--- config.mk ---
export PLATFORM = asap7
export DESIGN_NAME = alarm_ctrl
export DESIGN_NICKNAME = d
export VERILOG_FILES = /design/src/rtl/alarm_ctrl.sv
export SDC_FILE = /design/constraint.sdc
export NUM_CORES = 1
export LEC_CHECK = 0
export ABC_AREA = 1
export BUFFER_PORTS_ARGS = -buffer_cell BUFx2_ASAP7_75t_R
export CELL_PAD_IN_SITES_DETAIL_PLACEMENT = 1
export CELL_PAD_IN_SITES_GLOBAL_PLACEMENT = 2
export CORE_MARGIN = 2
export CORE_UTILIZATION = 39
export CORNER = BC
export DETAILED_ROUTE_END_ITERATION = 8
export MAX_ROUTING_LAYER = M5
export PLACE_DENSITY = 0.8
export SETUP_SLACK_MARGIN = 5.0
export SYNTH_ARGS = -nofsm -noshare
export SYNTH_HDL_FRONTEND = slang
export SYNTH_SLANG_ARGS = --single-unit
export TNS_END_PERCENT = 20
--- constraint.sdc ---
# times in ps, capacitances in fF
create_clock -name clk -period 240 [get_ports clk]
set_input_delay 24 -clock clk [delete_from_list [all_inputs] [get_ports clk]]
set_output_delay 24 -clock clk [all_outputs]
set_load 2 [all_outputs]
--- src/rtl/alarm_ctrl.sv ---
// Alarm controller downstream of dclock: stores an hh:mm alarm and drives a buzzer FSM (disarmed/armed/ringing/snoozing).
// Optional build macro ALARM_BEEP_EN: buzzer beeps on even seconds instead of a continuous tone.
module alarm_ctrl #(
  parameter int RING_SECS   = 30,
  parameter int SNOOZE_SECS = 300,
  parameter int MAX_SNOOZE  = 3
) (
  input  logic       clk,
  input  logic       rst,
  input  logic [6:0] hrs,
  input  logic [6:0] min,
  input  logic [6:0] sec,
  input  logic       set_en,
  input  logic [6:0] set_hrs,
  input  logic [6:0] set_min,
  input  logic       arm,
  input  logic       snooze,
  input  logic       stop,
  output logic [6:0] alarm_hrs,
  output logic [6:0] alarm_min,
  output logic       armed,
  output logic       ringing,
  output logic       buzz,
  output logic       set_err,
  output logic [2:0] snooze_left
);

  typedef enum logic [1:0] {
    S_DISARMED = 2'd0,
    S_ARMED    = 2'd1,
    S_RINGING  = 2'd2,
    S_SNOOZE   = 2'd3
  } state_t;

  localparam logic [11:0] RING_LAST = 12'(RING_SECS - 1);
  localparam logic [11:0] SNZ_LAST  = 12'(SNOOZE_SECS - 1);
  localparam logic [2:0]  SNZ_MAX   = 3'(MAX_SNOOZE);

  state_t      r_state, w_next;
  logic [6:0]  r_sec_q, r_alarm_hrs, r_alarm_min;
  logic [11:0] r_ring_cnt, r_snz_cnt, w_ring_cnt_nx, w_snz_cnt_nx;
  logic [2:0]  r_snooze_left, w_snooze_left_nx;
  logic        r_armed, r_ringing, r_buzz, r_set_err;
  logic        w_tick, w_match, w_set_ok_state, w_set_valid, w_load, w_set_err_nx, w_buzz_nx;

  function automatic logic [11:0] sat_inc(input logic [11:0] v);
    return (v == 12'hFFF) ? v : v + 12'd1;
  endfunction

  // A clock held at 00:00:00 out of reset never ticks, so a 00:00 alarm cannot fire spuriously.
  assign w_tick  = (sec != r_sec_q);
  assign w_match = w_tick && (sec == 7'd0) && (hrs == r_alarm_hrs) && (min == r_alarm_min);

  assign w_set_ok_state = (r_state == S_DISARMED) || (r_state == S_ARMED);
  assign w_set_valid    = (set_hrs <= 7'd23) && (set_min <= 7'd59);
  assign w_load         = set_en && w_set_ok_state && w_set_valid;
  assign w_set_err_nx   = set_en && w_set_ok_state && !w_set_valid;

  always_comb begin
    w_next           = r_state;
    w_ring_cnt_nx    = r_ring_cnt;
    w_snz_cnt_nx     = r_snz_cnt;
    w_snooze_left_nx = r_snooze_left;
    case (r_state)
      S_DISARMED: begin
        if (arm) w_next = S_ARMED;
      end
      S_ARMED: begin
        if (!arm) begin
          w_next = S_DISARMED;
        end else if (w_match) begin
          w_next           = S_RINGING;
          w_ring_cnt_nx    = 12'd0;
          w_snooze_left_nx = SNZ_MAX;
        end
      end
      S_RINGING: begin
        if (!arm) begin
          w_next = S_DISARMED;
        end else if (stop) begin
          w_next = S_ARMED;
        end else if (snooze) begin
          // With no snoozes left the request behaves exactly like stop.
          if (r_snooze_left != 3'd0) begin
            w_next           = S_SNOOZE;
            w_snz_cnt_nx     = 12'd0;
            w_snooze_left_nx = r_snooze_left - 3'd1;
          end else begin
            w_next = S_ARMED;
          end
        end else if (w_tick) begin
          if (r_ring_cnt == RING_LAST) w_next = S_ARMED;
          else                         w_ring_cnt_nx = sat_inc(r_ring_cnt);
        end
      end
      S_SNOOZE: begin
        if (!arm) begin
          w_next = S_DISARMED;
        end else if (stop) begin
          w_next = S_ARMED;
        end else if (w_tick) begin
          if (r_snz_cnt == SNZ_LAST) begin
            w_next        = S_RINGING;
            w_ring_cnt_nx = 12'd0;
          end else begin
            w_snz_cnt_nx = sat_inc(r_snz_cnt);
          end
        end
      end
      default: w_next = S_DISARMED;
    endcase
  end

`ifdef ALARM_BEEP_EN
  assign w_buzz_nx = (w_next == S_RINGING) && !sec[0];
`else
  assign w_buzz_nx = (w_next == S_RINGING);
`endif

  always_ff @(posedge clk or posedge rst) begin
    if (rst) begin
      r_state       <= S_DISARMED;
      r_sec_q       <= 7'd0;
      r_alarm_hrs   <= 7'd0;
      r_alarm_min   <= 7'd0;
      r_ring_cnt    <= 12'd0;
      r_snz_cnt     <= 12'd0;
      r_snooze_left <= SNZ_MAX;
      r_armed       <= 1'b0;
      r_ringing     <= 1'b0;
      r_buzz        <= 1'b0;
      r_set_err     <= 1'b0;
    end else begin
      r_state       <= w_next;
      r_sec_q       <= sec;
      r_ring_cnt    <= w_ring_cnt_nx;
      r_snz_cnt     <= w_snz_cnt_nx;
      r_snooze_left <= w_snooze_left_nx;
      r_armed       <= (w_next != S_DISARMED);
      r_ringing     <= (w_next == S_RINGING);
      r_buzz        <= w_buzz_nx;
      r_set_err     <= w_set_err_nx;
      if (w_load) begin
        r_alarm_hrs <= set_hrs;
        r_alarm_min <= set_min;
      end
    end
  end

  assign alarm_hrs   = r_alarm_hrs;
  assign alarm_min   = r_alarm_min;
  assign armed       = r_armed;
  assign ringing     = r_ringing;
  assign buzz        = r_buzz;
  assign set_err     = r_set_err;
  assign snooze_left = r_snooze_left;

endmodule

Yosys cells after proc, flatten, opt, wreduce, memory -nomap -nowiden --
Index checks and enable logic that the tools add are counted.
Word-level totals: register bits after elaboration 53, output and inout bits 21
Cells by class: add/sub/neg operators 3, order comparisons 2, equality and inequality tests 27, multiplexer cells 44, reduce and logical (&&, ||, !) cells 19
Operators by type and width (number):
- 2-to-1 mux 12 bit | 21
- case mux 12 bit (3 select lines) | 1
- != test 2 bit (second input constant) | 16
- 2-to-1 mux 2 bit | 13
- adder 12 x 1 -> 12 bit (second input constant) | 2
- equality test 12 bit (second input constant) | 2
- case mux 12 bit (2 select lines) | 1
- 2-to-1 mux 3 bit | 6
- equality test 7 bit | 2
- AND reduction 13 bit | 1
- equality test 12 x 5 -> 1 bit (second input constant) | 1
- equality test 12 x 9 -> 1 bit (second input constant) | 1
- AND reduction 10 bit | 1
- case mux 2 bit (4 select lines) | 1
- less-or-equal comparator 7 x 5 -> 1 bit (second input constant) | 1
- less-or-equal comparator 7 x 6 -> 1 bit (second input constant) | 1
- logical AND 1 bit | 7
- zero test 7 bit | 1
- != test 7 bit | 1
- AND reduction 7 bit | 1
- equality test 2 bit (second input constant) | 3
- case mux 3 bit (2 select lines) | 1
- nonzero test 2 bit | 3
- nonzero test 3 bit | 2
- 5 further kinds | 5

Longest topological paths before layout --
Gate-level depths: netlist (run 1).
word-level depth 8, gate-level depth with buffers 12

Worst setup path after synthesis (run 1) --
OpenSTA, ideal clock, no wires.
path type reg-to-reg, start reg r_snz_cnt[1], end reg r_snz_cnt[7], arrival time 203.5 ps, required time 225.0 ps, slack 21.5 ps, cell stages (with the launch flop) 10, buffers on the path 1, clock period less this slack 218.5 ps, cells stage by stage DFFASRHQNx1 > NOR3x2 > NAND3x2 > NOR2x2 > NAND3x1 > OAI21x1 > AOI21x1 > BUFx12f > NAND2x2 > NAND2x2
Between the ends: cells in the longest elaborated chain, start to end 7
RTL lines:
- start: declaration | line 41 | logic [11:0] r_ring_cnt, r_snz_cnt, w_ring_cnt_nx, w_snz_cnt_nx;
- start signal: assignment | line 137 | r_snz_cnt <= w_snz_cnt_nx;
- adder 12 x 1 -> 12 bit | line 47 | return (v == 12'hFFF) ? v : v + 12'd1;
- 2-to-1 mux 12 bit | line 47
- 2-to-1 mux 12 bit | line 102 | if (r_snz_cnt == SNZ_LAST) begin
- 2-to-1 mux 12 bit | line 101 | end else if (w_tick) begin
- 2-to-1 mux 12 bit | line 99 | end else if (stop) begin
- 2-to-1 mux 12 bit | line 97 | if (!arm) begin
- case mux 12 bit (2 select lines) | line 64 | case (r_state)
Parallel ways exist; a longest one is shown, timed or not. The select of a mux whose other input is x is not followed. A chain may end at the register's enable or synchronous reset.

Worst setup path in the final report (run 1) --
start reg r_state[0], end reg r_ring_cnt[5]
Between the ends: cells in the longest elaborated chain, start to end 3
RTL lines:
- start: declaration | line 39 | state_t r_state, w_next;
- start signal: assignment | line 134 | r_state <= w_next;
- equality test 2 bit / equality test 2 x 1 -> 1 bit (equally long branches) | line 64
- != test 2 bit (no line) / nonzero test 3 bit (equally long branches)
- AND reduction 13 bit (no line)
- end signal: assignment | line 136 | r_ring_cnt <= w_ring_cnt_nx;
- end: declaration | line 41
Parallel ways exist; a longest one is shown, timed or not.

==> qor.txt, run 1 <==
status -> completed
Via Count -> 4310
CTS Root Cell -> BUFx4
Final ANT Viol Nets -> 0
Syn Inst Count -> 482
Area Overhead vs Synth -> 19.9%
DR iter-0 viols -> 82
share of layout cells above drive strength 1 -> 33.8%
global route total overflow -> 0
Cell Rows -> 46
GRT Total Usage -> 7.74%
Max stage delay cell, worst path -> DFFASRHQNx1
Worst-Margin Slew -> 103 ps
Largest stage delay, worst path -> 62 ps
nature of the critical path startpoint -> register
leak pwr -> 41.0 nW
post_cts resized -> 0
largest net degree at the start of global routing -> 54
Final WS setup -> 13.7 ps
die height -> 16.8 um
Mapped Area -> 63.5 sq um
vias in the first global route -> 4342
clk buf depth -> 2
post-layout net count -> 677
worst path bufs/invs -> 1
setup tns final -> 0 ps
Yosys top cell by area -> DFFASRHQNx1
Placer Congestion -> 0.633
endpoints failing setup -> 0
Initial Utilization -> 40.3%
Synth Warn # -> 1
asr flop ratio synth -> 100%
detailed-route DRC error count -> 0
Placement Setup Slack -> 12.7 ps
max_cap viols -> 0
total core area -> 158 sq um
Fillers -> 1120
commonest cells in the netlist -> 72 x NAND2x1, 68 x INVx1, 53 x DFFASRHQNx1
Top FF cell, synth -> DFFASRHQNx1
critical path data arrival time -> 260 ps
most common cell in the synthesized netlist -> NAND2x1
register area share after synthesis -> 31.6%
num ports -> 62
ant diodes -> 0
# H-tree levels -> 2
total CTS buffers -> 5
CP required -> 274 ps
mean routed wirelength per cell -> 1.82 um
Final min period -> 226 ps
kind of critical path -> reg -> reg
crit path max fanout -> 12
DP Area -> 73.0 sq um
Slew headroom -> 67.8%
Die X -> 16.8 um
share of the synthesized area in the top cell type -> 31.6%
final instance area -> 76.1 sq um
ranking of synthesized cells by area -> DFFASRHQNx1 32%, NAND2x1 9.9%, NOR2x1 6.5%
crit path capture type -> register
post-synthesis cell type count -> 35
GR Util M3 -> 11.3%
drt first pass iters -> 3
WL final -> 1.33 mm
Clock Sinks -> 53
unrepaired setup endpoints after global routing -> true
fmax -> 4.42 GHz
final HPWL from detailed placement -> 1.04 mm
Final Hold Fails -> 0
grt peak-use layer -> M2
Largest delay share family, worst path -> simple AND/OR/NAND/NOR gates
TritonCTS clock tree -> built
Final Skew -> 4.03 ps
synthesized flop and latch total -> 53
Reg clk slew, reported paths -> 24 ps
fin cells -> 729
crit path cell chain -> INVx3 > NOR2x2 > NAND2x1 > NAND2x1 > AOI21x1 > OAI21x1 > NOR2x2 > NAND3x1 > NAND2x2
Skew-Pair Late Insertion Delay -> 47 ps
VDD IR-drop max -> 2.95 mV
placed cells -> 691
die area -> 281 sq um
Final Max Slew Viols -> 0
GR Layer Usage M2 -> 12.4%
Power Dens Cells -> 9370 nW/um^2
worst min path class -> in -> reg
M4 GRT Util -> 4.05%
first-pass GRT wire length -> 2.17 mm
Port-buffer cells -> 61
Avg Cell Area, Syn -> 0.132 sq um
Tcrit/Tclk final -> 94.3%
vias per cell -> 5.91
[worst paths after layout]
| check | slack (ps) | startpoint | depth (start not counted) | end |
|---|---|---|---|---|
| worst max-delay path | 14 | r_state[0]$_DFF_PP0_ | 9 | r_ring_cnt[5]$_DFFE_PP0P_ |
| worst min-delay path | 3 | sec[6] | 3 | r_sec_q[6]$_DFF_PP0_ |
| worst max register to register | 14 | r_state[0]$_DFF_PP0_ | 9 | r_ring_cnt[5]$_DFFE_PP0P_ |
| worst min register to register | 51 | snooze_left[2]$_DFFE_PP0P_ | 2 | snooze_left[2]$_DFFE_PP0P_ |
| max in group asynchronous | 174 | rst | 4 | snooze_left[0]$_DFFE_PP1P_ |
| min in group asynchronous | 4 | rst | 4 | set_err$_DFF_PP0_ |
[through the flow]
| step | hold WS (ps) | total power [mW] | utilization, % |
|---|---|---|---|
| floorplan | 14.0 | 0.459 | - |
| global placement | 28.9 | 0.519 | 46.3 |
| detailed placement | 28.9 | 0.521 | 46.3 |
| CTS | 2.13 | 0.719 | 48.1 |
| global route | 1.27 | 0.744 | 48.3 |
| finish | 3.44 | 0.713 | 48.3 |
[layout by cell type (no fill, tap or decap), drive strengths merged]
cell,synthesis,layout
BUF,15,116
NAND2,100,100
INV,77,79
NOR2,55,55
DFFASRHQN,53,53
TIEHI,1,53
OAI21,32,32
AND3,25,25
NAND3,23,23
AO21,18,18
AND2,16,16
XOR2,15,15
AOI21,14,14
XNOR2,13,13
NOR3,8,8
OR4,4,4
OA21,4,4
OAI22,2,2
AOI22,2,2
AND4,1,1
OR2,1,1
OR3,1,1
AND5,1,1
AO22,1,1
[what timing repair did]
action | 4_1_cts | 5_1_grt
hold buffers | 28 | 0
endpoints found under the setup margin | 0 | 19
hold endpoints to repair | 31 | 0
setup buffers | 0 | 2
[worst reg2reg max path, stage delays in order, from the launching register on]
cell and delay, ps:
DFFASRHQNx1 62, INVx3 16, NOR2x2 18, NAND2x1 21
NAND2x1 12, AOI21x1 13, OAI21x1 12, NOR2x2 33
NAND3x1 19, NAND2x2 10
[where the power goes]
| group | internal [mW] | switching, mW | leakage [nW] | total [mW] |
|---|---|---|---|---|
| registers | 0.246 | 0.0208 | 5.64 | 0.267 |
| clock network | 0.0743 | 0.117 | 0.647 | 0.191 |
| logic | 0.124 | 0.131 | 34.8 | 0.255 |
[routing by layer]
metal  wire, um  up-vias
M6            0        0
M4          169       27
M3          607      142
M5           27        0
M2          521     2389
M1            -     1752
M7            0        -
[layout make-up]
class                           count  area [sq um]  area share [%]
Clock buffer                        6         0.685           0.900
Inverter                           77          3.56            4.67
Sequential cell                    53          20.1            26.4
Timing Repair Buffer              110          8.62            11.3
Multi-Input combinational cell    336          38.0            49.9
Tie cell                           53          2.32            3.04
Tap cell                           92          2.68            3.52
Clock inverter                      2         0.160           0.211
[cell families (layout without fill, tap and decap cells)]
logic type	count (synthesis)	count (layout)	synth area share, %
AO/OA/AOI/OAI	73	73	12.7
XOR/XNOR	28	28	7.07
buffers and inverters	92	195	8.43
flip-flops	53	53	31.6
other	1	53	0.0689
AND/OR/NAND/NOR	235	235	40.1
[flip-flops by register name, summed over array words and instances (netlist names)]
register	count
alarm_hrs	7
r_sec_q	7
snooze_left	3
buzz	1
r_ring_cnt	12
set_err	1
r_snz_cnt	12
r_state	2
alarm_min	7
armed	1
(Power assumes the default switching activity.)
==> run 2, diff against run 1 <==
- CORE_ASPECT_RATIO: not set -> 0.5
==> run 2 against run 1 <==
Compared with the run above: combinational power hardly changed; worst hold slack better by 1.3 ps; sequential power hardly changed; final cell count is 3.0% lower; via count is 1.7% higher; sequential share of layout area is 0.15 points higher; clock power is 7% lower; register-to-register slack hardly changed; routed wire length is 0.98% higher; sequential cell count stayed put; count of clock-buffer cells in the layout is 1 lower; critical path type unchanged.
==> qor.txt, run 2 (synthesis gave the netlist of run 1 again) <==
CP required -> 272 ps
WL final -> 1.34 mm
TritonCTS clock tree -> built
commonest cells after routing, fill and taps aside -> 88 x BUFx2, 72 x NAND2x1, 68 x INVx1
critical path data arrival time -> 259 ps
crit path from -> r_state[0]$_DFF_PP0_
post-layout net count -> 683
Final Skew -> 4.70 ps
Hold Path Sink -> armed$_DFF_PP0_
Final Hold Fails -> 0
reg2reg path depth -> 12
crit path capture type -> register
VDD IR-drop max -> 2.08 mV
Cell Rows -> 32
Area Overhead vs Synth -> 19.2%
Hold Crit Start -> arm
num ports -> 62
R2R Path Start -> r_state[0]$_DFF_PP0_
setup tns final -> 0 ps
reg2reg setup slack -> 13 ps
mean routed wirelength per cell -> 1.89 um
kind of critical path -> reg -> reg
total core area -> 155 sq um
Port-buffer cells -> 61
ant diodes -> 0
worst min path class -> in -> reg
placed cells -> 662
detailed-route DRC error count -> 0
crit path cell chain -> BUFx3 > INVx3 > NOR2x2 > NAND2x1 > NAND2x1 > INVx1 > OAI21x1 > AOI21x1 > NAND2x1 > BUFx6f > OAI21x1 > NAND2x2
Tcrit/Tclk final -> 94.6%
Power Dens Cells -> 9240 nW/um^2
total power -> 0.700 mW
Placer Congestion -> 0.605
Reg clk slew, reported paths -> 24 ps
post_cts resized -> 0
Clock Sinks -> 53
CTS Root Cell -> BUFx4
total CTS buffers -> 5
DR iter-0 viols -> 69
fmax -> 4.40 GHz
hold path cells -> 3
nature of the critical path startpoint -> register
Slew headroom -> 60.7%
R2R Path End -> r_ring_cnt[7]$_DFFE_PP0P_
most frequent CP cell -> NAND2x1
status -> completed
Die X -> 22.0 um
Final ANT Viol Nets -> 0
# H-tree levels -> 2
die height -> 13.0 um
Final min period -> 227 ps
share of layout cells above drive strength 1 -> 34.4%
largest registers -> r_ring_cnt (12), r_snz_cnt (12)
final instance area -> 75.7 sq um
Final Max Slew Viols -> 0
first-pass GRT wire length -> 2.11 mm
unrepaired setup endpoints after global routing -> true
endpoints failing setup -> 0
Worst-Margin Slew -> 126 ps
largest net degree at the start of global routing -> 54
final HPWL from detailed placement -> 1.06 mm
max_cap viols -> 0
Largest stage delay, worst path -> 54 ps
clk buf depth -> 2
leak pwr -> 41.4 nW
vias per cell -> 6.20
fin cells -> 707
global route total overflow -> 0
Initial Utilization -> 40.9%
Skew-Pair Late Insertion Delay -> 47 ps
crit path max fanout -> 12
DP Area -> 72.0 sq um
Max stage delay cell, worst path -> DFFASRHQNx1
commonest non-fill, non-tap cell in the layout -> BUFx2
Via Count -> 4382
die area -> 287 sq um
GRT Total Usage -> 7.51%
vias in the first global route -> 4228
drt first pass iters -> 4
==> run 2: changes by cell type in the layout (fill, tap and decap cells not counted) <==
cell / before / now
BUFx3: 16 / 24
BUFx2: 89 / 88
BUFx6f: 5 / 4
BUFx8: 1 / 0
INVx3: 3 / 4
INVx4: 2 / 1
INVx5: 0 / 1
==> run 2: layer usage <==
layer  part of all wire, %  up-vias  wire (um)  global-route usage [%]
M7                       0        -          0                       -
M4                      11       48        147                    3.24
M5                     4.2        0         56                    1.65
M2                      41     2398        549                    12.7
M1                       -     1764          -                       -
M3                      44      172        585                    10.7
M6                       0        0          0                       -
==> run 2: stage by stage <==
step,worst slack [ps],util (%),hold slack [ps]
after CTS,9.90,48.1,1.82
after global placement,14.8,46.3,29.3
after global routing,4.81,48.7,2.72
after floorplan,21.5,-,14.0
final,12.9,48.7,4.73
after detailed placement,13.1,46.3,29.6
==> run 2: worst max-delay path by stage <==
stage | end | cells after the start
floorplan | r_snz_cnt[7]$_DFFE_PP0P_ | 9
global placement | r_ring_cnt[3]$_DFFE_PP0P_ | 9
detailed placement | r_ring_cnt[3]$_DFFE_PP0P_ | 9
CTS | r_ring_cnt[3]$_DFFE_PP0P_ | 9
global route | r_snz_cnt[8]$_DFFE_PP0P_ | 11
finish | r_ring_cnt[7]$_DFFE_PP0P_ | 12
==> run 2: cell type report <==
cell class	instances	area, sq um
clock buffer	5	0.510
clock inverter	3	0.248
fill	1087	79.7
inverter	77	3.56
multi-input combinational	336	38.0
sequential	53	20.1
tap	64	1.87
tie	53	2.32
timing repair buffer	116	9.10
==> run 2: worst max-delay path, delay by kind of cell (launching register included) <==
kind,cells,cell delay [ps]
buffers and inverters,4,57
DFF,1,54
and+or+nand+nor,5,63
AOI/OAI and AO/OA,3,30
==> run 2: timing repair <==
action	4_1_cts	5_1_grt
setup buffers	0	10
hold buffers	27	0
endpoints found under the hold margin	19	0
endpoints found under the setup margin	0	20
==> run 2: where the power goes <==
part | internal [mW] | leakage (nW) | total [mW] | switching (mW)
logic | 0.125 | 35.2 | 0.256 | 0.131
registers | 0.246 | 5.64 | 0.267 | 0.0211
clock network | 0.0588 | 0.560 | 0.177 | 0.118
total | 0.429 | 41.4 | 0.700 | 0.270
